This design was run with a modified .lib file in place of the original IHP SG13G2 PDK's. Gate delays, capacitances and power were changed (see the excerpt below), so these are not the results of the original IHP SG13G2. The PDK's .lef, .gds and wire RC files are unchanged.

<file path="src/rtl/button_conditioner.sv">
// rtl/button_conditioner.sv - per-channel synchroniser, debouncer and press/release/long/repeat strobes
module button_conditioner #(
    parameter int WIDTH      = 4,
    parameter int COUNT_MAX  = 2_000_000,
    parameter int HOLD_MAX   = 100_000_000,
    parameter int REPEAT_MAX = 25_000_000
) (
    input  logic             clk,
    input  logic             reset_n,
    input  logic [WIDTH-1:0] noisy_in,
    output logic [WIDTH-1:0] clean_out,
    output logic [WIDTH-1:0] rise_out,
    output logic [WIDTH-1:0] fall_out,
    output logic [WIDTH-1:0] long_out,
    output logic [WIDTH-1:0] repeat_out
);

    localparam int CW = ($clog2(COUNT_MAX + 1) < 1) ? 1 : $clog2(COUNT_MAX + 1);
    localparam int HW = ($clog2(HOLD_MAX + 1) < 1) ? 1 : $clog2(HOLD_MAX + 1);
    localparam int RW = ($clog2(REPEAT_MAX + 1) < 1) ? 1 : $clog2(REPEAT_MAX + 1);

    localparam logic [CW-1:0] COUNT_LAST  = CW'(COUNT_MAX - 1);
    localparam logic [HW-1:0] HOLD_LAST   = HW'(HOLD_MAX - 1);
    localparam logic [RW-1:0] REPEAT_LAST = RW'((REPEAT_MAX > 0) ? REPEAT_MAX - 1 : 0);
    localparam bit            REPEAT_EN   = (REPEAT_MAX > 0);

    typedef enum logic [1:0] {
        ST_IDLE    = 2'd0,
        ST_PRESSED = 2'd1,
        ST_HELD    = 2'd2
    } chan_state_t;

    for (genvar i = 0; i < WIDTH; i++) begin : g_chan
        logic          sync1;
        logic          sync2;
        logic          stable;
        logic [CW-1:0] deb_cnt;
        logic [HW-1:0] hold_cnt;
        logic [RW-1:0] rep_cnt;
        logic          rise_q;
        logic          fall_q;
        logic          long_q;
        logic          rep_q;
        chan_state_t   state;
        chan_state_t   state_nxt;
        logic          flip;
        logic          rise_evt;
        logic          fall_evt;
        logic          long_evt;
        logic          rep_evt;

        // Events are decided one cycle ahead so the strobes land on the edge that
        // changes the level; a release on that edge always wins over long/repeat.
        always_comb begin
            flip      = 1'b0;
            rise_evt  = 1'b0;
            fall_evt  = 1'b0;
            long_evt  = 1'b0;
            rep_evt   = 1'b0;
            state_nxt = state;

            flip     = (sync2 != stable) && (deb_cnt == COUNT_LAST);
            rise_evt = flip && sync2;
            fall_evt = flip && !sync2;
            long_evt = (state == ST_PRESSED) && !fall_evt && (hold_cnt == HOLD_LAST);
            rep_evt  = REPEAT_EN && (state == ST_HELD) && !fall_evt && (rep_cnt == REPEAT_LAST);

            case (state)
                ST_IDLE: begin
                    if (rise_evt) begin
                        state_nxt = ST_PRESSED;
                    end
                end
                ST_PRESSED: begin
                    if (fall_evt) begin
                        state_nxt = ST_IDLE;
                    end else if (long_evt) begin
                        state_nxt = ST_HELD;
                    end
                end
                ST_HELD: begin
                    if (fall_evt) begin
                        state_nxt = ST_IDLE;
                    end
                end
                default: begin
                    state_nxt = ST_IDLE;
                end
            endcase
        end

        always_ff @(posedge clk or negedge reset_n) begin
            if (!reset_n) begin
                sync1    <= 1'b0;
                sync2    <= 1'b0;
                stable   <= 1'b0;
                deb_cnt  <= '0;
                hold_cnt <= '0;
                rep_cnt  <= '0;
                rise_q   <= 1'b0;
                fall_q   <= 1'b0;
                long_q   <= 1'b0;
                rep_q    <= 1'b0;
                state    <= ST_IDLE;
            end else begin
                sync1 <= noisy_in[i];
                sync2 <= sync1;

                // Any cycle of agreement throws away the partial count.
                if ((sync2 == stable) || flip) begin
                    deb_cnt <= '0;
                end else begin
                    deb_cnt <= deb_cnt + 1'b1;
                end
                if (flip) begin
                    stable <= sync2;
                end

                // Hold count only advances while pressed; it parks at HOLD_MAX once held.
                if ((state == ST_IDLE) || fall_evt) begin
                    hold_cnt <= '0;
                end else if (state == ST_PRESSED) begin
                    hold_cnt <= hold_cnt + 1'b1;
                end

                if (!REPEAT_EN || (state != ST_HELD) || fall_evt || rep_evt) begin
                    rep_cnt <= '0;
                end else begin
                    rep_cnt <= rep_cnt + 1'b1;
                end

                rise_q <= rise_evt;
                fall_q <= fall_evt;
                long_q <= long_evt;
                rep_q  <= rep_evt;
                state  <= state_nxt;
            end
        end

        assign clean_out[i]  = stable;
        assign rise_out[i]   = rise_q;
        assign fall_out[i]   = fall_q;
        assign long_out[i]   = long_q;
        assign repeat_out[i] = rep_q;
    end

endmodule
</file>
<file path="config.mk">
export PLATFORM = ihp-sg13g2
export DESIGN_NAME = button_conditioner
export DESIGN_NICKNAME = d
export VERILOG_FILES = /design/src/rtl/button_conditioner.sv
export SDC_FILE = /design/constraint.sdc
export NUM_CORES = 1
export LEC_CHECK = 0
export ABC_AREA = 1
export ABC_CLOCK_PERIOD_IN_PS = 3270
export BUFFER_PORTS_ARGS = -buffer_cell sg13g2_buf_4
export CORE_UTILIZATION = 45
export DETAILED_ROUTE_END_ITERATION = 10
export HOLD_SLACK_MARGIN = 0.12
export LIB_FILES = /design/modified/sg13g2_stdcell_typ_1p20V_25C.lib
export SKIP_CTS_REPAIR_TIMING = 1
export SLEW_MARGIN = 15
export SYNTH_ARGS = -nofsm -noshare
export SYNTH_HDL_FRONTEND = slang
export SYNTH_SLANG_ARGS = --single-unit
</file>
<file path="constraint.sdc">
create_clock -name clk -period 3.27 [get_ports clk]
set_input_delay 0.4905 -clock clk [delete_from_list [all_inputs] [get_ports clk]]
set_output_delay 0.4905 -clock clk [all_outputs]
set_load 0.05 [all_outputs]
</file>
<file path="ihp-sg13g2_excerpts/config.mk">
# From ihp-sg13g2/config.mk (excerpt)
# A value set with ?= is a default, which the design's own settings replace.
export DONT_USE_CELLS += \
sg13g2_lgcp_1 \
sg13g2_sighold \
sg13g2_slgcp_1 \
sg13g2_dfrbp_2
export CORE_MARGIN ?= 17.5
export PLACE_DENSITY ?= 0.65
export MIN_ROUTING_LAYER    ?= Metal2
export MAX_ROUTING_LAYER    ?= Metal5
</file>
<file path="ihp-sg13g2_excerpts/tech.lef">
# From ihp-sg13g2/lef/sg13g2_tech.lef (excerpt)
LAYER Metal2
  TYPE ROUTING ;
  DIRECTION VERTICAL ;
  PITCH 0.48 ;
  WIDTH 0.20 ;
END Metal2
LAYER Metal3
  TYPE ROUTING ;
  DIRECTION HORIZONTAL ;
  PITCH 0.42 ;
  WIDTH 0.20 ;
END Metal3
LAYER Metal4
  TYPE ROUTING ;
  DIRECTION VERTICAL ;
  PITCH 0.48 ;
  WIDTH 0.20 ;
END Metal4
LAYER Metal5
  TYPE ROUTING ;
  DIRECTION HORIZONTAL ;
  PITCH 0.42 ;
  WIDTH 0.20 ;
END Metal5
# From ihp-sg13g2/lef/sg13g2_stdcell.lef (excerpt)
SITE CoreSite
  CLASS CORE ;
  SIZE 0.48 BY 3.78 ;
END CoreSite
</file>
<file path="ihp-sg13g2_excerpts/setRC.tcl">
# From ihp-sg13g2/setRC.tcl (excerpt)
# kohm/um and pF/um, for estimates until the routed wires are extracted.
set_layer_rc -layer Metal2 -resistance 2.53519E-03 -capacitance 1.69121E-04
set_layer_rc -layer Metal3 -resistance 1.54329E-03 -capacitance 1.82832E-04
set_layer_rc -layer Metal4 -resistance 6.31424E-04 -capacitance 1.66454E-04
set_layer_rc -layer Metal5 -resistance 6.84051E-04 -capacitance 8.57431E-05
set_wire_rc -signal -resistance 2.07259E-03 -capacitance 1.73072E-04
set_wire_rc -clock -resistance 2.48603E-03 -capacitance 1.44812E-04
</file>
<file path="ihp-sg13g2_excerpts/modified/cells.lib">
/* modified .lib (not the original values) */
/* Excerpt of the modified library that the flow read. It holds, for a selection of cell families,
   the type with the most total area after synthesis of run 1. It also covers part of the worst
   setup path after synthesis of run 1. Some of that path's arcs have their delay table, with only
   the index points near the path's slews and loads. The other tables are samples, cut to their
   first index points. Everything else is left out. */
/* /design/modified/sg13g2_stdcell_typ_1p20V_25C.lib (modified) */
library (sg13g2_stdcell_typ_1p20V_25C) {
  delay_model : table_lookup;
  capacitive_load_unit (1,pf);
  leakage_power_unit : "1pW";
  time_unit : "1ns";
  voltage_unit : "1V";
  nom_voltage : 1.2;
  power_lut_template (POWER_7x7ds1) {
    variable_1 : input_transition_time;
    variable_2 : total_output_net_capacitance;
  }
  lu_table_template (TIMING_DELAY_7x7ds1) {
    variable_1 : input_net_transition;
    variable_2 : total_output_net_capacitance;
  }
  power_lut_template (passive_POWER_7x1ds1) {
    variable_1 : input_transition_time;
  }
  cell (sg13g2_a21oi_1) {
    area : 9.072;
    cell_leakage_power : 89.2921;
    pin (Y) {
      direction : "output";
      function : "!((A1*A2)+B1)";
      timing () {
        related_pin : "A1";
        timing_sense : negative_unate;
        timing_type : combinational;
        cell_rise (TIMING_DELAY_7x7ds1) {
          index_1 ("0.0186, 0.0966");
          index_2 ("0.001, 0.0234, 0.039");
          values ( \
            "0.0703653, 0.268054, 0.403104", \
            "0.108972, 0.316743, 0.452429" \
          );
        }
      }
    }
    pin (A1) {
      direction : "input";
      capacitance : 0.00370712;
      rise_capacitance : 0.00367268;
      fall_capacitance : 0.00374156;
    }
    pin (A2) {
      direction : "input";
      capacitance : 0.00375087;
      rise_capacitance : 0.00380786;
      fall_capacitance : 0.00369389;
    }
    pin (B1) {
      direction : "input";
      capacitance : 0.0035403;
      rise_capacitance : 0.00362702;
      fall_capacitance : 0.00345358;
    }
  }
  cell (sg13g2_and2_1) {
    area : 9.072;
    cell_leakage_power : 132.106;
    pin (X) {
      direction : "output";
      function : "(A*B)";
      timing () {
        related_pin : "A";
        timing_sense : positive_unate;
        timing_type : combinational;
        cell_rise (TIMING_DELAY_7x7ds1) {
          index_1 ("0.0966, 0.174");
          index_2 ("0.001, 0.0234, 0.039");
          values ( \
            "0.11917, 0.203576, 0.256365", \
            "0.144729, 0.230136, 0.283198" \
          );
        }
      }
    }
    pin (A) {
      direction : "input";
      capacitance : 0.00277139;
      rise_capacitance : 0.00277336;
      fall_capacitance : 0.00276941;
    }
    pin (B) {
      direction : "input";
      capacitance : 0.00276437;
      rise_capacitance : 0.00282256;
      fall_capacitance : 0.00270619;
    }
  }
  cell (sg13g2_buf_1) {
    area : 7.2576;
    cell_leakage_power : 118.039;
    pin (X) {
      direction : "output";
      function : "A";
    }
    pin (A) {
      direction : "input";
      capacitance : 0.0028066;
      rise_capacitance : 0.00284299;
      fall_capacitance : 0.00277022;
    }
  }
  cell (sg13g2_buf_4) {
    area : 14.5152;
    pin (X) {
      direction : "output";
      function : "A";
      timing () {
        related_pin : "A";
        timing_sense : positive_unate;
        timing_type : combinational;
        cell_fall (TIMING_DELAY_7x7ds1) {
          index_1 ("0.0186, 0.0966");
          index_2 ("0.001, 0.0936, 0.156");
          values ( \
            "0.0992869, 0.201367, 0.257674", \
            "0.158754, 0.262437, 0.318994" \
          );
        }
      }
    }
    pin (A) {
      direction : "input";
      capacitance : 0.00459067;
      rise_capacitance : 0.00478541;
      fall_capacitance : 0.00439594;
    }
  }
  cell (sg13g2_dfrbpq_1) {
    area : 48.9888;
    cell_leakage_power : 581.988;
    pin (Q) {
      direction : "output";
      function : "IQ";
      timing () {
        related_pin : "CLK";
        timing_sense : non_unate;
        timing_type : rising_edge;
        cell_rise (TIMING_DELAY_7x7ds1) {
          index_1 ("0.0186, 0.0966, 0.174");
          index_2 ("0.001, 0.0234");
          values ( \
            "0.231342, 0.327903", \
            "0.286947, 0.384359", \
            "0.324937, 0.42217" \
          );
        }
      }
    }
    pin (CLK) {
      direction : "input";
      capacitance : 0.00290816;
      rise_capacitance : 0.00311782;
      fall_capacitance : 0.00266357;
      internal_power () {
        rise_power (passive_POWER_7x1ds1) {
          index_1 ("0.0186, 0.0966");
          values ( \
            "0.0146922, 0.0141785" \
          );
        }
      }
    }
    pin (D) {
      direction : "input";
      capacitance : 0.0014906;
      rise_capacitance : 0.00148001;
      fall_capacitance : 0.00150121;
    }
    pin (RESET_B) {
      direction : "input";
      capacitance : 0.00534099;
      rise_capacitance : 0.00535142;
      fall_capacitance : 0.0053323;
    }
    ff (IQ,IQN) {
      clear : "RESET_B'";
      clocked_on : "CLK";
      next_state : "D";
    }
  }
  cell (sg13g2_inv_1) {
    area : 5.4432;
    cell_leakage_power : 73.0837;
    pin (Y) {
      direction : "output";
      function : "!(A)";
      internal_power () {
        related_pin : "A";
        rise_power (POWER_7x7ds1) {
          index_1 ("0.0186, 0.0966, 0.174");
          index_2 ("0.001, 0.0234");
          values ( \
            "0.00191315, 0.00246019", \
            "0.00191258, 0.00215567", \
            "0.00214376, 0.00208549" \
          );
        }
      }
    }
    pin (A) {
      direction : "input";
      capacitance : 0.00332624;
      rise_capacitance : 0.00338627;
      fall_capacitance : 0.00326622;
    }
  }
  cell (sg13g2_inv_2) {
    area : 7.2576;
    pin (Y) {
      direction : "output";
      function : "!(A)";
      timing () {
        related_pin : "A";
        timing_sense : negative_unate;
        timing_type : combinational;
        cell_rise (TIMING_DELAY_7x7ds1) {
          index_1 ("0.0186, 0.0966, 0.174");
          index_2 ("0.001, 0.0468");
          values ( \
            "0.025571, 0.120552", \
            "0.0481388, 0.181204", \
            "0.0590969, 0.22895" \
          );
        }
      }
    }
    pin (A) {
      direction : "input";
      capacitance : 0.00658286;
      rise_capacitance : 0.00670062;
      fall_capacitance : 0.00646509;
    }
  }
  cell (sg13g2_nand2_1) {
    area : 7.2576;
    cell_leakage_power : 77.1833;
    pin (Y) {
      direction : "output";
      function : "!(A*B)";
      timing () {
        related_pin : "A";
        timing_sense : negative_unate;
        timing_type : combinational;
        cell_fall (TIMING_DELAY_7x7ds1) {
          index_1 ("0.0186, 0.0966");
          index_2 ("0.001, 0.0234");
          values ( \
            "0.0370836, 0.152695", \
            "0.0651054, 0.203687" \
          );
        }
      }
    }
    pin (A) {
      direction : "input";
      capacitance : 0.00279935;
      rise_capacitance : 0.00283981;
      fall_capacitance : 0.00275889;
    }
    pin (B) {
      direction : "input";
      capacitance : 0.00288878;
      rise_capacitance : 0.00300315;
      fall_capacitance : 0.00277439;
    }
  }
  cell (sg13g2_nor2_1) {
    area : 7.2576;
    pin (Y) {
      direction : "output";
      function : "!(A+B)";
      timing () {
        related_pin : "B";
        timing_sense : negative_unate;
        timing_type : combinational;
        cell_rise (TIMING_DELAY_7x7ds1) {
          index_1 ("0.0186, 0.0966, 0.174");
          index_2 ("0.001, 0.0234");
          values ( \
            "0.0464312, 0.219928", \
            "0.076397, 0.266176", \
            "0.0925832, 0.309748" \
          );
        }
      }
    }
    pin (A) {
      direction : "input";
      capacitance : 0.0031319;
      rise_capacitance : 0.00310255;
      fall_capacitance : 0.00316126;
    }
    pin (B) {
      direction : "input";
      capacitance : 0.00300663;
      rise_capacitance : 0.00308255;
      fall_capacitance : 0.0029307;
    }
  }
  cell (sg13g2_nor3_1) {
    area : 9.072;
    cell_leakage_power : 89.3791;
    pin (Y) {
      direction : "output";
      function : "!(A+B+C)";
      internal_power () {
        related_pin : "C";
        rise_power (POWER_7x7ds1) {
          index_1 ("0.0186, 0.0966");
          index_2 ("0.001, 0.0234, 0.039");
          values ( \
            "0.00413958, 0.00459493, 0.00458597", \
            "0.00395146, 0.00429597, 0.00431699" \
          );
        }
      }
    }
    pin (A) {
      direction : "input";
      capacitance : 0.00310131;
      rise_capacitance : 0.00305923;
      fall_capacitance : 0.00314337;
    }
    pin (B) {
      direction : "input";
      capacitance : 0.00311293;
      rise_capacitance : 0.00310303;
      fall_capacitance : 0.00312284;
    }
    pin (C) {
      direction : "input";
      capacitance : 0.00298572;
      rise_capacitance : 0.00306547;
      fall_capacitance : 0.00290598;
    }
  }
  cell (sg13g2_o21ai_1) {
    area : 9.072;
    cell_leakage_power : 103.845;
    pin (Y) {
      direction : "output";
      function : "!((A1+A2)*B1)";
      timing () {
        related_pin : "A1";
        timing_sense : negative_unate;
        timing_type : combinational;
        cell_rise (TIMING_DELAY_7x7ds1) {
          index_1 ("0.0186, 0.0966");
          index_2 ("0.001, 0.0234");
          values ( \
            "0.082215, 0.275061", \
            "0.117278, 0.314919" \
          );
        }
      }
    }
    pin (A1) {
      direction : "input";
      capacitance : 0.00455159;
      rise_capacitance : 0.00467664;
      fall_capacitance : 0.00442654;
    }
    pin (A2) {
      direction : "input";
      capacitance : 0.00450981;
      rise_capacitance : 0.00476218;
      fall_capacitance : 0.00425744;
    }
    pin (B1) {
      direction : "input";
      capacitance : 0.004333;
      rise_capacitance : 0.00445449;
      fall_capacitance : 0.00421151;
    }
  }
  cell (sg13g2_xnor2_1) {
    area : 14.5152;
    cell_leakage_power : 124.651;
    pin (Y) {
      direction : "output";
      function : "!(A^B)";
      timing () {
        related_pin : "A";
        timing_sense : non_unate;
        timing_type : combinational;
        cell_rise (TIMING_DELAY_7x7ds1) {
          index_1 ("0.0186, 0.0966");
          index_2 ("0.001, 0.0234, 0.039");
          values ( \
            "0.0739787, 0.253524, 0.375832", \
            "0.111435, 0.297273, 0.420075" \
          );
        }
      }
    }
    pin (A) {
      direction : "input";
      capacitance : 0.00635262;
      rise_capacitance : 0.00639013;
      fall_capacitance : 0.00631512;
    }
    pin (B) {
      direction : "input";
      capacitance : 0.00574979;
      rise_capacitance : 0.00577386;
      fall_capacitance : 0.00572572;
    }
  }
}
</file>
The following results are with the modified .lib, not the original.
# The excerpt's cells in the synthesized netlist of run 1

Instances and area:

| cell type        | count | area of all instances (um2) |
|---|---|---|
| dfrbpq_1         | 328   | 16068.3 |
| nor3_1           | 203   | 1841.6 |
| nor2_1           | 252   | 1828.9 |
| inv_1            | 294   | 1600.3 |
| nand2_1          | 191   | 1386.2 |
| o21ai_1          | 106   | 961.6 |
| buf_1            | 39    | 283.0 |
| xnor2_1          | 17    | 246.8 |
| a21oi_1          | 21    | 190.5 |
| and2_1           | 12    | 108.9 |
| buf_4            | 5     | 72.6 |
| inv_2            | 10    | 72.6 |
| other types (18) | 364   | 4020.7 |
| all cells        | 1842  | 28682.0 |

# Slew, load and delay along the worst setup path after synthesis of run 1

No wires, ideal clock.

Path kind: reg2reg
Launch clock arrival: 0.0000 ns

Arc by arc:

| cell type | pins     | edge in and out | input transition (ns) | fanout | output load (pF) | arc delay (ns) |
|---|---|---|---|---|---|---|
| dfrbpq_1  | CLK -> Q | rise -> rise    | 0.0000                | 3      | 0.0117           | 0.2642 |
| nand2_2   | A -> Y   | rise -> fall    | 0.0863                | 3      | 0.0116           | 0.0903 |
| nor2_2    | B -> Y   | fall -> rise    | 0.0709                | 3      | 0.0117           | 0.1068 |
| nand2_2   | A -> Y   | rise -> fall    | 0.0962                | 2      | 0.0090           | 0.0856 |
| nor2b_2   | A -> Y   | fall -> rise    | 0.0642                | 3      | 0.0117           | 0.1001 |
| nand2_2   | A -> Y   | rise -> fall    | 0.0954                | 3      | 0.0121           | 0.0955 |
| nor2b_2   | A -> Y   | fall -> rise    | 0.0742                | 3      | 0.0117           | 0.1042 |
| nand2_2   | A -> Y   | rise -> fall    | 0.0975                | 2      | 0.0090           | 0.0860 |
| nor2b_2   | A -> Y   | fall -> rise    | 0.0644                | 3      | 0.0117           | 0.1002 |
| nand2_2   | A -> Y   | rise -> fall    | 0.0954                | 2      | 0.0089           | 0.0851 |
| nor2_2    | B -> Y   | fall -> rise    | 0.0638                | 3      | 0.0090           | 0.0918 |
| nand2_1   | A -> Y   | rise -> fall    | 0.0814                | 2      | 0.0094           | 0.1099 |
| inv_2     | A -> Y   | fall -> rise    | 0.0911                | 3      | 0.0090           | 0.0692 |
| nand2_1   | A -> Y   | rise -> fall    | 0.0556                | 2      | 0.0089           | 0.0949 |
| nor2_2    | B -> Y   | fall -> rise    | 0.0829                | 3      | 0.0090           | 0.0999 |
| nand2_1   | A -> Y   | rise -> fall    | 0.0855                | 1      | 0.0065           | 0.0941 |
| inv_2     | A -> Y   | fall -> rise    | 0.0736                | 4      | 0.0118           | 0.0702 |
| nand3_1   | A -> Y   | rise -> fall    | 0.0586                | 1      | 0.0044           | 0.0966 |
| buf_4     | A -> X   | fall -> fall    | 0.0838                | 5      | 0.0202           | 0.1705 |
| nor3_2    | C -> Y   | fall -> rise    | 0.0515                | 4      | 0.0118           | 0.1382 |
| and2_1    | A -> X   | rise -> rise    | 0.1512                | 2      | 0.0062           | 0.1568 |
| nor2_1    | B -> Y   | rise -> fall    | 0.0517                | 1      | 0.0029           | 0.0476 |
| nor2_1    | B -> Y   | fall -> rise    | 0.0401                | 1      | 0.0015           | 0.0585 |

Arrival time: 2.4163 ns
Data required time: 3.0859 ns
Setup slack: 0.6696 ns

The following results are with the modified .lib, not the original.
==> metrics.md, run 1 <==
| Metric | Value |
|---|---|
| Number of filler cells placed in the layout | `3,516` |
| Synthesized area | `approximately 29,000 um2` |
| Maximum fanout count along the critical path | `5` |
| Cell with the most instances after synthesis | `dfrbpq_1` |
| Dominant combinational cell family by area after synthesis | `simple AND/OR/NAND/NOR gates` |
| CP endpoint kind | `flip-flop` |
| Count of standard-cell rows | `66` |
| Fraction of the core area covered by cells at the end of the flow | `0.5118` |
| Metal4 routed WL | `576 um` |
| Net switching power | `approximately 0.0013 W` |
| Basic-gate share of the synthesized area counting and, or, nand and nor cells | `0.3106` |
| Setup ws final | `about 0.23 ns` |
| Sum of routed wire segments on Metal2 | `about 22 mm` |
| Clock buffers created by TritonCTS | `50` |
| Post-Synthesis Mean Instance Area | `15.57 um2` |
| MaxCap Viol Count | `0` |
| Top cells by area in the synthesized netlist | `dfrbpq_1, nor3_1, nor2_1` |
| Combined flip-flop and latch cell area | `16,070 um2` |
| Minimum period implied by the final worst setup slack | `3.037 ns` |
| Chip Height | `287.5 um` |
| Post-synthesis sequential element count | `approximately 330` |
| Weighted congestion reported at the end of routability-driven placement | `between 0.4 and 0.5` |
| Post-synthesis mux area share | `0` |
| Crit path launch type | `flip-flop` |
| XOR/XNOR Fraction of Synth Area | `0.01063` |
| Multi-input gate area | `10,510 um2` |
| Max-fanout violation count | `0` |
| IO Count | `26` |
| Synthesized instance count | `approximately 1,800` |
| Part of the power in registers | `0.546` |
| Setup repair after global routing missed its margin | `yes` |
| Synthesized net count | `1,848` |
| Final Max Tran Viols | `0` |
| Buffers added on ports | `25` |
| Number of H-tree levels | `3` |
| Initial core utilization | `0.4562` |
| Run status | `complete, no violations` |
| Inserted Diodes | `0` |
| Total die area | `between 80,000 and 90,000 um2` |
| Core area | `62,870 um2` |
| Estimated wirelength of the detail-placed design | `approximately 30 mm` |
| Cell internal pwr | `about 0.012 W` |
| Number of antenna violations at the first check in global routing | `0` |
| Compound-gate portion of the synthesized area | `0.04384` |
| Switching part of the total power | `0.1018` |
| Yosys top cell by area | `dfrbpq_1` |
| CTS tree | `done` |
| First DRT Iteration DRCs | `around 450` |
| Share of the synthesized area in the top cell type | `0.5602` |
| Fmax | `roughly 330 MHz` |
| Final wirelength | `roughly 40 mm` |
| Post-Place Setup Slack | `0.1821 ns` |
| Leftover overflow at the end of global routing | `0` |
| Number of library cell types mapped by synthesis | `30` |
| Data arrival time of the worst path | `roughly 3.4 ns` |
| Period utilisation layout | `0.9288` |
| Final-report hold violation count | `0` |
| Routed wire per std cell | `between 15 and 20 um` |
| Wire length of the first global-routing pass | `approximately 68 mm` |
| Share of total power in the clock network | `0.445` |
| Share of the yosys chip area belonging to registers | `0.5602` |
| Number of iterations in the first detailed-routing pass | `5` |
| Top_reg_cell synth | `dfrbpq_1` |
| Worst IR Drop VDD | `0.007171 V` |
| Syn-to-layout area delta | `12.19%` |
| Actual transition at the worst max-transition pin | `roughly 0.49 ns` |
| Buffer levels on the longest clock path | `3` |
| Share of layout cells above drive strength 1 | `0.1204` |
| Total via count in the routed design | `around 12,000` |
| Metal3 routed wirelength | `17.60 mm` |
| Total track usage | `0.06422` |
| Total DRC errors in the routed layout | `0` |
| Portion of total power attributed to combinational logic | `0.009` |
| Via count of the first global-routing pass | `about 12,000` |
| CTS Root Cell | `buf_8` |
| Count of warnings emitted by yosys | `1` |
| Max transition margin | `0.8045` |
| Total power density per cell area | `409.7 nW/um2` |
| Worst endpoint required time | `3.66 ns` |
| Class of the tightest hold or removal check | `in2async` |
| Vias per Instance | `~5.9` |
| Worst Clk Skew | `around 0.014 ns` |
| Final ANT Viol Nets | `0` |
| P_leak | `2278 nW` |
| Final setup violation count | `0` |
| Tap cell instance count | `0` |
| Fin area | `32,180 um2` |
| X dimension of the die | `between 200 and 300 um` |
| Type of the setup path with the least slack | `reg2reg` |
| Total cell area at the placement stage | `slightly below 30,000 um2` |
| Clock insertion delay at the later pin of the skew report | `about 0.61 ns` |
| Clock transition at the register clock pins on the worst setup and hold paths after CTS | `around 0.05 ns` |
| Largest net degree at the start of global routing | `9` |
| Post-synth top cells | `dfrbpq_1, inv_1, nor2_1, nor3_1, nand2_1` |
| Final nets | `~2,000` |
| Clock Sink Count | `approximately 330` |
per-layer routing:
layer,global-route usage,up-vias,part of all wire
Metal5,0,-,0
Metal4,0,0,0.014
Metal3,0.1054,135,0.44
Metal2,0.1562,5253,0.55
Metal1,-,6535,-
placed cells by master (no fill, tap or decap), drive strengths merged, types with 6 or more instances in the layout:
cell type,count
o21ai,106
nand3,89
nor4,38
buf,226
a21oi,21
inv,307
xnor2,17
nor2b,50
and2,12
nand2b,15
a21o,6
nand4,36
nand2,235
nor2,282
nor3,219
nand3b,20
dfrbpq,328
cell families after synthesis:
group	count (synthesis)
simple gates	998
buf+inv	360
flops	328
compound gates	135
xor+xnor	21
sequential cells by signal (all words and copies together) (netlist names):
signal,count
g_chan.rep_q,4
g_chan.hold_cnt,108
g_chan.deb_cnt,84
g_chan.fall_q,4
g_chan.stable,4
g_chan.rise_q,4
g_chan.rep_cnt,100
g_chan.sync1,4
g_chan.long_q,4
g_chan.state,8
g_chan.sync2,4
area by class of cell:
class / count / share of cell area
flip-flops and latches: 328 / 0.4994
clock buffers: 57 / 0.07426
multi-input cells: 1154 / 0.3266
inverters: 307 / 0.05306
repair buffers: 173 / 0.04669
power groups by stage:
stage / Combinational (W) / Clock, W / Sequential (W)
global route: 0.000135 / 0.00608 / 0.00719
CTS: 0.000120 / 0.00593 / 0.00720
global placement: 0.000117 / 0 / 0.00731
floorplan: 0.0000225 / 0 / 0.00731
detailed placement: 0.000119 / 0 / 0.00731
finish: 0.000122 / 0.00586 / 0.00720
through the flow:
| stage | hold slack [ns] | std cells | power (W) | TNS (ns) |
|---|---|---|---|---|
| 6_report | 0.2848 | 2019 | 0.01318 | 0 |
| 5_1_grt | 0.2297 | 2019 | 0.01341 | -0.1840 |
| 4_1_cts | -0.02901 | 1977 | 0.01324 | 0 |
| 3_5_place_dp | 0.2808 | 1920 | 0.007425 | 0 |
| 3_3_place_gp | 0.2820 | 1920 | 0.007423 | 0 |
| 2_1_floorplan | 0.2756 | 1842 | 0.007332 | 0 |
path summary, 6_finish.rpt:
path	startpoint	endpoint	slack (ns)	depth (start not counted)
setup / recovery	g_chan[3].hold_cnt[1]	g_chan[3].hold_cnt[24]	0.23	13
hold / removal	reset_n	g_chan[2].rep_cnt[18]	0.28	1
setup reg to reg	g_chan[3].hold_cnt[1]	g_chan[3].hold_cnt[24]	0.23	13
hold reg to reg	g_chan[2].sync1	g_chan[2].sync2	0.30	0
max in group asynchronous	reset_n	g_chan[1].hold_cnt[11]	1.82	4
min in group clk	g_chan[2].sync1	g_chan[2].sync2	0.30	0
worst max-delay path: stages, from the launching register on:
cell,delay (ns)
dfrbpq_1,0.29
nand2_2,0.13
nor3_2,0.17
and2_2,0.18
nand3_1,0.26
nor3_2,0.24
nand4_1,0.33
nor4_2,0.32
nand4_1,0.31
buf_1,0.22
buf_1,0.13
nand2_1,0.05
nand3b_1,0.12
o21ai_1,0.08
Note: power is estimated with default switching activity, not from simulation.
==> run 2, diff against run 1 <==
--- a/config.mk
+++ b/config.mk
@@ -6,7 +6,7 @@
 export NUM_CORES = 1
 export LEC_CHECK = 0
 export ABC_AREA = 1
-export ABC_CLOCK_PERIOD_IN_PS = 3270
+export ABC_CLOCK_PERIOD_IN_PS = 3500
 export BUFFER_PORTS_ARGS = -buffer_cell sg13g2_buf_4
 export CORE_UTILIZATION = 45
 export DETAILED_ROUTE_END_ITERATION = 10
==> constraint.sdc (replaced) <==
create_clock -name clk -period 3.5 [get_ports clk]
set_input_delay 0.525 -clock clk [delete_from_list [all_inputs] [get_ports clk]]
set_output_delay 0.525 -clock clk [all_outputs]
set_load 0.005 [all_outputs]
The following results are with the modified .lib, not the original.
==> metrics.md, run 2 (same netlist as run 1, synthesis figures left out) <==
| Metric | Value |
|---|---|
| CTS Root Cell | `buf_8 (unchanged)` |
| Worst IR Drop VDD | `0.006389 V (was 0.007171 V)` |
| Setup repair after global routing missed its margin | `no (was yes)` |
| Initial core utilization | `0.4562 (unchanged)` |
| Clock buffers created by TritonCTS | `50 (unchanged)` |
| Longest individual stage delay on the worst path | `0.34 ns (was 0.33 ns)` |
| Leading cell type in the layout, fill and taps excluded | `dfrbpq_1 (unchanged)` |
| Type of the setup path with the least slack | `reg2reg (unchanged)` |
| Final Hold Slack | `0.2964 ns (was 0.2848 ns)` |
| Most frequent cells in the layout | `dfrbpq_1, inv_1, nor2_1 (unchanged)` |
| X dimension of the die | `287.5 um (unchanged)` |
| Via count of the first global-routing pass | `12,010 (was 12,050)` |
| Crit-path slowest cell | `dfrbpq_1 (was nand4_1)` |
| Critical-path cell list | `nand2_2, nor3_2, nand3_1, nand2b_2, nor3_2, nand2_2, inv_4, nand3_1, nand3b_1, nor2_2, nand3_1, nor2_2, inv_2, nor4_1, nand2b_1 (was nand2_2, nor3_2, and2_2, nand3_1, nor3_2, nand4_1, nor4_2, nand4_1, buf_1, buf_1, nand2_1, nand3b_1, o21ai_1)` |
| MaxCap Viol Count | `0 (unchanged)` |
| Metal2 routing resource usage after global routing | `0.1521 (was 0.1562)` |
| Number of flip-flops in the largest register | `108 (unchanged)` |
| CP endpoint kind | `flip-flop (unchanged)` |
| Run status | `complete, no violations (unchanged)` |
| Largest registers | `g_chan.hold_cnt x108, g_chan.rep_cnt x100, g_chan.deb_cnt x84 (unchanged)` |
| Period utilisation layout | `0.8745 (was 0.9288)` |
| Syn-to-layout area delta | `10.99% (was 12.19%)` |
| Inserted Diodes | `0 (unchanged)` |
| Max-fanout violation count | `0 (unchanged)` |
| Tap cell instance count | `0 (unchanged)` |
| Leftover overflow at the end of global routing | `0 (unchanged)` |
| Layer with the highest usage after global routing | `Metal2 (unchanged)` |
| Total DRC errors in the routed layout | `0 (unchanged)` |
| Estimated wirelength of the detail-placed design | `29.37 mm (was 29.73 mm)` |
| Share of layout cells above drive strength 1 | `0.1154 (was 0.1204)` |
| Crit path launch type | `flip-flop (unchanged)` |
| Final ANT Viol Nets | `0 (unchanged)` |
| Final-report hold violation count | `0 (unchanged)` |
| Worst Clk Skew | `0.01412 ns (was 0.01385 ns)` |
| Crit-path leading delay family | `simple AND/OR/NAND/NOR gates (unchanged)` |
| Class of the tightest hold or removal check | `reg2reg (was in2async)` |
| Clock transition at the register clock pins on the worst setup and hold paths after CTS | `0.04 ns (was 0.05 ns)` |
| Final TNS setup | `0 ns (unchanged)` |
| IO Count | `26 (unchanged)` |
| Clock insertion delay at the later pin of the skew report | `0.61 ns (about the same)` |
| Final wirelength | `39.67 mm (was 40.11 mm)` |
| Vias per Instance | `5.940 (was 5.905)` |
| Fmax | `326.7 MHz (was 329.3 MHz)` |
| Data arrival time of the worst path | `3.48 ns (was 3.43 ns)` |
| Routed wire per std cell | `20.07 um (was 19.87 um)` |
| P_leak | `2304 nW (was 2278 nW)` |
| Setup ws final | `0.4393 ns (was 0.2328 ns)` |
| Worst R2R Start | `g_chan[1].hold_cnt[0] (was g_chan[3].hold_cnt[1])` |
| Hold Path Origin | `g_chan[2].sync1` |
| Largest net degree at the start of global routing | `9 (unchanged)` |
| Total power density per cell area | `387.4 nW/um2 (was 409.7 nW/um2)` |
| Total track usage | `0.06369 (was 0.06422)` |
| Number of antenna violations at the first check in global routing | `0 (unchanged)` |
| Worst r2r path cells | `15 (was 13)` |
| Total via count in the routed design | `11,740 (was 11,920)` |
| Metal3 Track Usage GR | `0.1062 (was 0.1054)` |
| Minimum period implied by the final worst setup slack | `3.061 ns (was 3.037 ns)` |
| Actual transition at the worst max-transition pin | `0.4911 ns (was 0.4903 ns)` |
| First DRT Iteration DRCs | `485 (was 452)` |
| Setup crit start | `g_chan[1].hold_cnt[0] (was g_chan[3].hold_cnt[1])` |
| Final Max Tran Viols | `0 (unchanged)` |
| Metal4 capacity usage during global routing | `0.0005713 (was 0)` |
| Number of H-tree levels | `3 (unchanged)` |
| Final nets | `1,977 (was 2,020)` |
| Post-Place Setup Slack | `0.3728 ns (was 0.1821 ns)` |
| Capture point of the critical path | `g_chan[1].hold_cnt[26] (was g_chan[3].hold_cnt[24])` |
| Clock Sink Count | `328 (unchanged)` |
| Count of standard-cell rows | `66 (unchanged)` |
| Chip Height | `287.5 um (unchanged)` |
| Core area | `62,870 um2 (unchanged)` |
| Weighted congestion reported at the end of routability-driven placement | `0.4420 (was 0.4459)` |
| Number of stages on the worst setup path | `15 (was 13)` |
| Total die area | `82,640 um2 (unchanged)` |
| Max transition margin | `0.8041 (was 0.8045)` |
| Wire length of the first global-routing pass | `67.66 mm (was 68.01 mm)` |
| Worst endpoint required time | `3.92 ns (was 3.66 ns)` |
| Buffer levels on the longest clock path | `3 (unchanged)` |
| Buffers added on ports | `25 (unchanged)` |
| Fraction of the core area covered by cells at the end of the flow | `0.5064 (was 0.5118)` |
| Number of iterations in the first detailed-routing pass | `4 (was 5)` |
| Maximum fanout count along the critical path | `4 (was 5)` |
| Final setup violation count | `0 (unchanged)` |
| CTS tree | `done (unchanged)` |
| Most flops, register | `g_chan.hold_cnt (unchanged)` |
| Endpoint of the most critical register-to-register path | `g_chan[1].hold_cnt[26] (was g_chan[3].hold_cnt[24])` |
| R2R Setup Slk | `0.44 ns (was 0.23 ns)` |
| Bufs and invs on worst path | `2 (unchanged)` |
| Top cell by count, worst path | `nand3_1` |
## run 2: cell types whose count changed in the layout (fill, tap and decap cells not counted), moves of 2 or more
cell,previous run,this run
buf_1,136,96
buf_2,7,3
nand2_1,184,191
nand2_2,51,44
nor2_1,250,252
nor2_2,32,30
## run 2: routing by layer
metal   vias to the layer above  routed length [um]
Metal3                      120               17710
Metal4                        0                 551
Metal2                     5178               21400
Metal5                        -                   0
Metal1                     6440                   -
## run 2: worst min path at each step
| stage | endpoint | slack, ns | depth (start not counted) |
|---|---|---|---|
| 2_1_floorplan | g_chan[0].sync2 | 0.28 | 0 |
| 3_3_place_gp | g_chan[3].sync2 | 0.28 | 0 |
| 3_5_place_dp | g_chan[2].sync2 | 0.28 | 0 |
| 4_1_cts | g_chan[1].sync1 | 0.005 | 1 |
| 5_1_grt | g_chan[0].rep_cnt[24] | 0.29 | 1 |
| 6_report | g_chan[2].sync2 | 0.30 | 0 |
## run 2: through the flow
stage               instances  total power (W)  instance area [um2]
CTS                      1972          0.01239                31770
floorplan                1842         0.006850                28680
detailed placement       1915         0.006938                29380
global route             1976          0.01255                31840
global placement         1914         0.006935                29370
finish                   1976          0.01233                31840
## run 2: report_power, final
part / total (W) / internal [W] / switching, W
Clock: 0.00549 / 0.00430 / 0.00119
Sequential: 0.00673 / 0.00672 / 0.00000527
Combinational: 0.000115 / 0.0000449 / 0.0000703
Total: 0.0123 / 0.0111 / 0.00127
## run 2: area by class of cell
class | count | area (um2)
clock buffer | 57 | 2390
fill | 3490 | 31030
sequential | 328 | 16070
inverter | 307 | 1707
timing repair buffer | 130 | 1199
multi-input combinational | 1154 | 10470
==> run 3, diff against run 2 <==
--- a/config.mk
+++ b/config.mk
@@ -6,7 +6,7 @@
 export NUM_CORES = 1
 export LEC_CHECK = 0
 export ABC_AREA = 1
-export ABC_CLOCK_PERIOD_IN_PS = 3500
+export ABC_CLOCK_PERIOD_IN_PS = 3100
 export BUFFER_PORTS_ARGS = -buffer_cell sg13g2_buf_4
 export CORE_UTILIZATION = 45
 export DETAILED_ROUTE_END_ITERATION = 10
==> constraint.sdc (replaced) <==
create_clock -name clk -period 3.1 [get_ports clk]
set_input_delay 0.465 -clock clk [delete_from_list [all_inputs] [get_ports clk]]
set_output_delay 0.465 -clock clk [all_outputs]
set_load 0.005 [all_outputs]
The following results are with the modified .lib, not the original.
==> metrics.md, run 3 (same netlist as run 1, synthesis figures left out) <==
| Metric | Value |
|---|---|
| Largest net degree at the start of global routing | `9 (unchanged)` |
| Endpoint of the most critical register-to-register path | `g_chan[2].rep_cnt[4] (was g_chan[1].hold_cnt[26])` |
| IO Count | `26 (unchanged)` |
| Violations in the final reports | `negative setup slack` |
| Clock buffers created by TritonCTS | `50 (unchanged)` |
| Sum of routed wire segments on Metal2 | `23.48 mm (was 21.40 mm)` |
| Fmax | `310.8 MHz (was 326.7 MHz)` |
| Actual transition at the worst max-transition pin | `0.4446 ns (was 0.4911 ns)` |
| Final Max Tran Viols | `0 (unchanged)` |
| Worst r2r path cells | `23 (was 15)` |
| Cell count after placement | `1,927 (was 1,915)` |
| Setup repair after global routing missed its margin | `yes (was no)` |
| Number of filler cells placed in the layout | `3,496 (was 3,490)` |
| Initial core utilization | `0.4562 (unchanged)` |
| Leading cell type in the layout, fill and taps excluded | `dfrbpq_1 (unchanged)` |
| Number of antenna violations at the first check in global routing | `0 (unchanged)` |
| Worst R2R Start | `g_chan[2].rep_cnt[0] (was g_chan[1].hold_cnt[0])` |
| Total power density per cell area | `423.3 nW/um2 (was 387.4 nW/um2)` |
| Core area | `62,870 um2 (unchanged)` |
| X dimension of the die | `287.5 um (unchanged)` |
| Final nets | `2,092 (was 1,977)` |
| Class of the tightest hold or removal check | `reg2reg (unchanged)` |
| Wire length of the first global-routing pass | `68.71 mm (was 67.66 mm)` |
| Period utilisation layout | `1.038 (was 0.8745)` |
| Count of standard-cell rows | `66 (unchanged)` |
| Total track usage | `0.06484 (was 0.06369)` |
| Max-fanout violation count | `0 (unchanged)` |
| Chip Height | `287.5 um (unchanged)` |
| Data arrival time of the worst path | `3.60 ns (was 3.48 ns)` |
| MaxCap Viol Count | `0 (unchanged)` |
| Top sig layer | `Metal4 (unchanged)` |
| Hold Path Sink | `g_chan[2].sync2 (unchanged)` |
| Critical-path cell list | `nand2_2, nor2_2, nand2_2, buf_1, buf_1, buf_1, buf_1, buf_1, buf_1, buf_1, buf_1, buf_1, buf_1, buf_1, buf_1, buf_1, buf_1, buf_1, buf_1, buf_1, inv_1, nor2_1, nor3_1 (was nand2_2, nor3_2, nand3_1, nand2b_2, nor3_2, nand2_2, inv_4, nand3_1, nand3b_1, nor2_2, nand3_1, nor2_2, inv_2, nor4_1, nand2b_1)` |
| Most flops, register | `g_chan.hold_cnt (unchanged)` |
| Maximum fanout count along the critical path | `3 (was 4)` |
| Final non-filler cell total | `2,091 (was 1,976)` |
| Longest individual stage delay on the worst path | `0.30 ns (was 0.34 ns)` |
| Via count of the first global-routing pass | `12,190 (was 12,010)` |
| Final setup violation count | `2 (was 0)` |
| Inserted Diodes | `0 (unchanged)` |
| Final TNS setup | `-0.1448 ns (was 0 ns)` |
| Total die area | `82,640 um2 (unchanged)` |
| Final-report hold violation count | `0 (unchanged)` |
| CTS tree | `done (unchanged)` |
| Buffer levels on the longest clock path | `3 (unchanged)` |
| Number of stages on the worst setup path | `23 (was 15)` |
| Max transition margin | `0.8227 (was 0.8041)` |
| Share of layout cells above drive strength 1 | `0.1377 (was 0.1154)` |
| Clock transition at the register clock pins on the worst setup and hold paths after CTS | `0.05 ns (was 0.04 ns)` |
| Syn-to-layout area delta | `14.65% (was 10.99%)` |
| Worst hold path stage count | `0 (unchanged)` |
| Most frequent cells in the layout | `dfrbpq_1, inv_1, nor2_1 (unchanged)` |
| Crit-path slowest cell | `dfrbpq_2 (was dfrbpq_1)` |
| Hold Path Origin | `g_chan[2].sync1 (unchanged)` |
| Buffers added on ports | `25 (unchanged)` |
| Type of the setup path with the least slack | `reg2reg (unchanged)` |
| Clock insertion delay at the later pin of the skew report | `0.61 ns (about the same)` |
| Final wirelength | `41.97 mm (was 39.67 mm)` |
| Clock Sink Count | `328 (unchanged)` |
| Total via count in the routed design | `12,220 (was 11,740)` |
| Fraction of the core area covered by cells at the end of the flow | `0.5231 (was 0.5064)` |
| Largest registers | `g_chan.hold_cnt x108, g_chan.rep_cnt x100, g_chan.deb_cnt x84 (unchanged)` |
| Tap cell instance count | `0 (unchanged)` |
| Number of H-tree levels | `3 (unchanged)` |
| Metal4 routed WL | `818 um (was 551 um)` |
| Post-Place Setup Slack | `0.09396 ns (was 0.3728 ns)` |
| Estimated wirelength of the detail-placed design | `30.12 mm (was 29.37 mm)` |
| Number of flip-flops in the largest register | `108 (unchanged)` |
| First DRT Iteration DRCs | `496 (was 485)` |
| Number of iterations in the first detailed-routing pass | `4 (unchanged)` |
| Leftover overflow at the end of global routing | `0 (unchanged)` |
| Crit-path leading delay family | `buffers and inverters (was simple AND/OR/NAND/NOR gates)` |
| Final ANT Viol Nets | `0 (unchanged)` |
| R2R Setup Slk | `-0.12 ns (was 0.44 ns)` |
| Worst Clk Skew | `0.01862 ns (was 0.01412 ns)` |
| CTS Root Cell | `buf_8 (unchanged)` |
| Worst IR Drop VDD | `0.008908 V (was 0.006389 V)` |
| CP endpoint kind | `flip-flop (unchanged)` |
| Total DRC errors in the routed layout | `0 (unchanged)` |
| Weighted congestion reported at the end of routability-driven placement | `0.4467 (was 0.4420)` |
| Run status | `finished with violations (was complete, no violations)` |
| P_leak | `2234 nW (was 2304 nW)` |
| Routed wire per std cell | `20.07 um (about the same)` |
| Metal3 routed wirelength | `17.68 mm (was 17.71 mm)` |
| Vias per Instance | `5.844 (was 5.940)` |
| Setup ws final | `-0.1180 ns (was 0.4393 ns)` |
| Crit path launch type | `flip-flop (unchanged)` |
| Top cell by count, worst path | `buf_1 (was nand3_1)` |
| Bufs and invs on worst path | `18 (was 2)` |
| Minimum period implied by the final worst setup slack | `3.218 ns (was 3.061 ns)` |
| Worst endpoint required time | `3.49 ns (was 3.92 ns)` |
-- run 3: cell count changes in the layout (fill, tap and decap cells not counted), moves of 3 or more --
cell,change
buf_1,+106
buf_2,+7
dfrbpq_1,-9
dfrbpq_2,+9
inv_1,-4
nand2_1,-25
nand2_2,+25
nor2_1,-6
nor2_2,+6
nor2b_1,-3
nor2b_2,+3
nor3_1,-3
nor3_2,+3
-- run 3: area by class of cell --
type | count | area (um2) | share of cell area
timing repair buffer | 245 | 2061 | 0.06268
sequential | 328 | 16080 | 0.4891
inverter | 307 | 1722 | 0.05236
multi-input combinational | 1154 | 10630 | 0.3232
clock buffer | 57 | 2390 | 0.07267
-- run 3: how the worst max path moves through the flow --
stage / from / end / slack [ns]
finish: g_chan[2].rep_cnt[0] / g_chan[2].rep_cnt[4] / -0.12
global route: g_chan[2].rep_cnt[0] / g_chan[2].rep_cnt[4] / -0.32
CTS: g_chan[1].hold_cnt[0] / g_chan[1].hold_cnt[26] / 0.07
detailed placement: g_chan[2].rep_cnt[0] / g_chan[2].rep_cnt[24] / 0.09
global placement: g_chan[2].rep_cnt[0] / g_chan[2].rep_cnt[21] / 0.25
floorplan: g_chan[2].rep_cnt[0] / g_chan[2].rep_cnt[24] / 0.50
-- run 3: per-layer routing --
metal	vias up	GRT usage
Metal5	-	0
Metal3	154	0.1039
Metal4	0	0.0006232
Metal1	6680	-
Metal2	5385	0.1602
-- run 3: stage by stage --
step,hold slack [ns],cell area (um2),total power [W]
floorplan,0.2756,28680,0.007734
global placement,0.2797,29480,0.007834
detailed placement,0.2767,29480,0.007836
CTS,-0.06362,31870,0.01398
global route,0.3008,32880,0.01416
finish,0.2952,32880,0.01392
-- run 3: power by group --
group | switching (W) | total [W] | internal [W]
clock network | 0.00134 | 0.00619 | 0.00485
registers | 0.00000637 | 0.00760 | 0.00759
logic | 0.0000807 | 0.000135 | 0.0000537
total | 0.00142 | 0.0139 | 0.0125
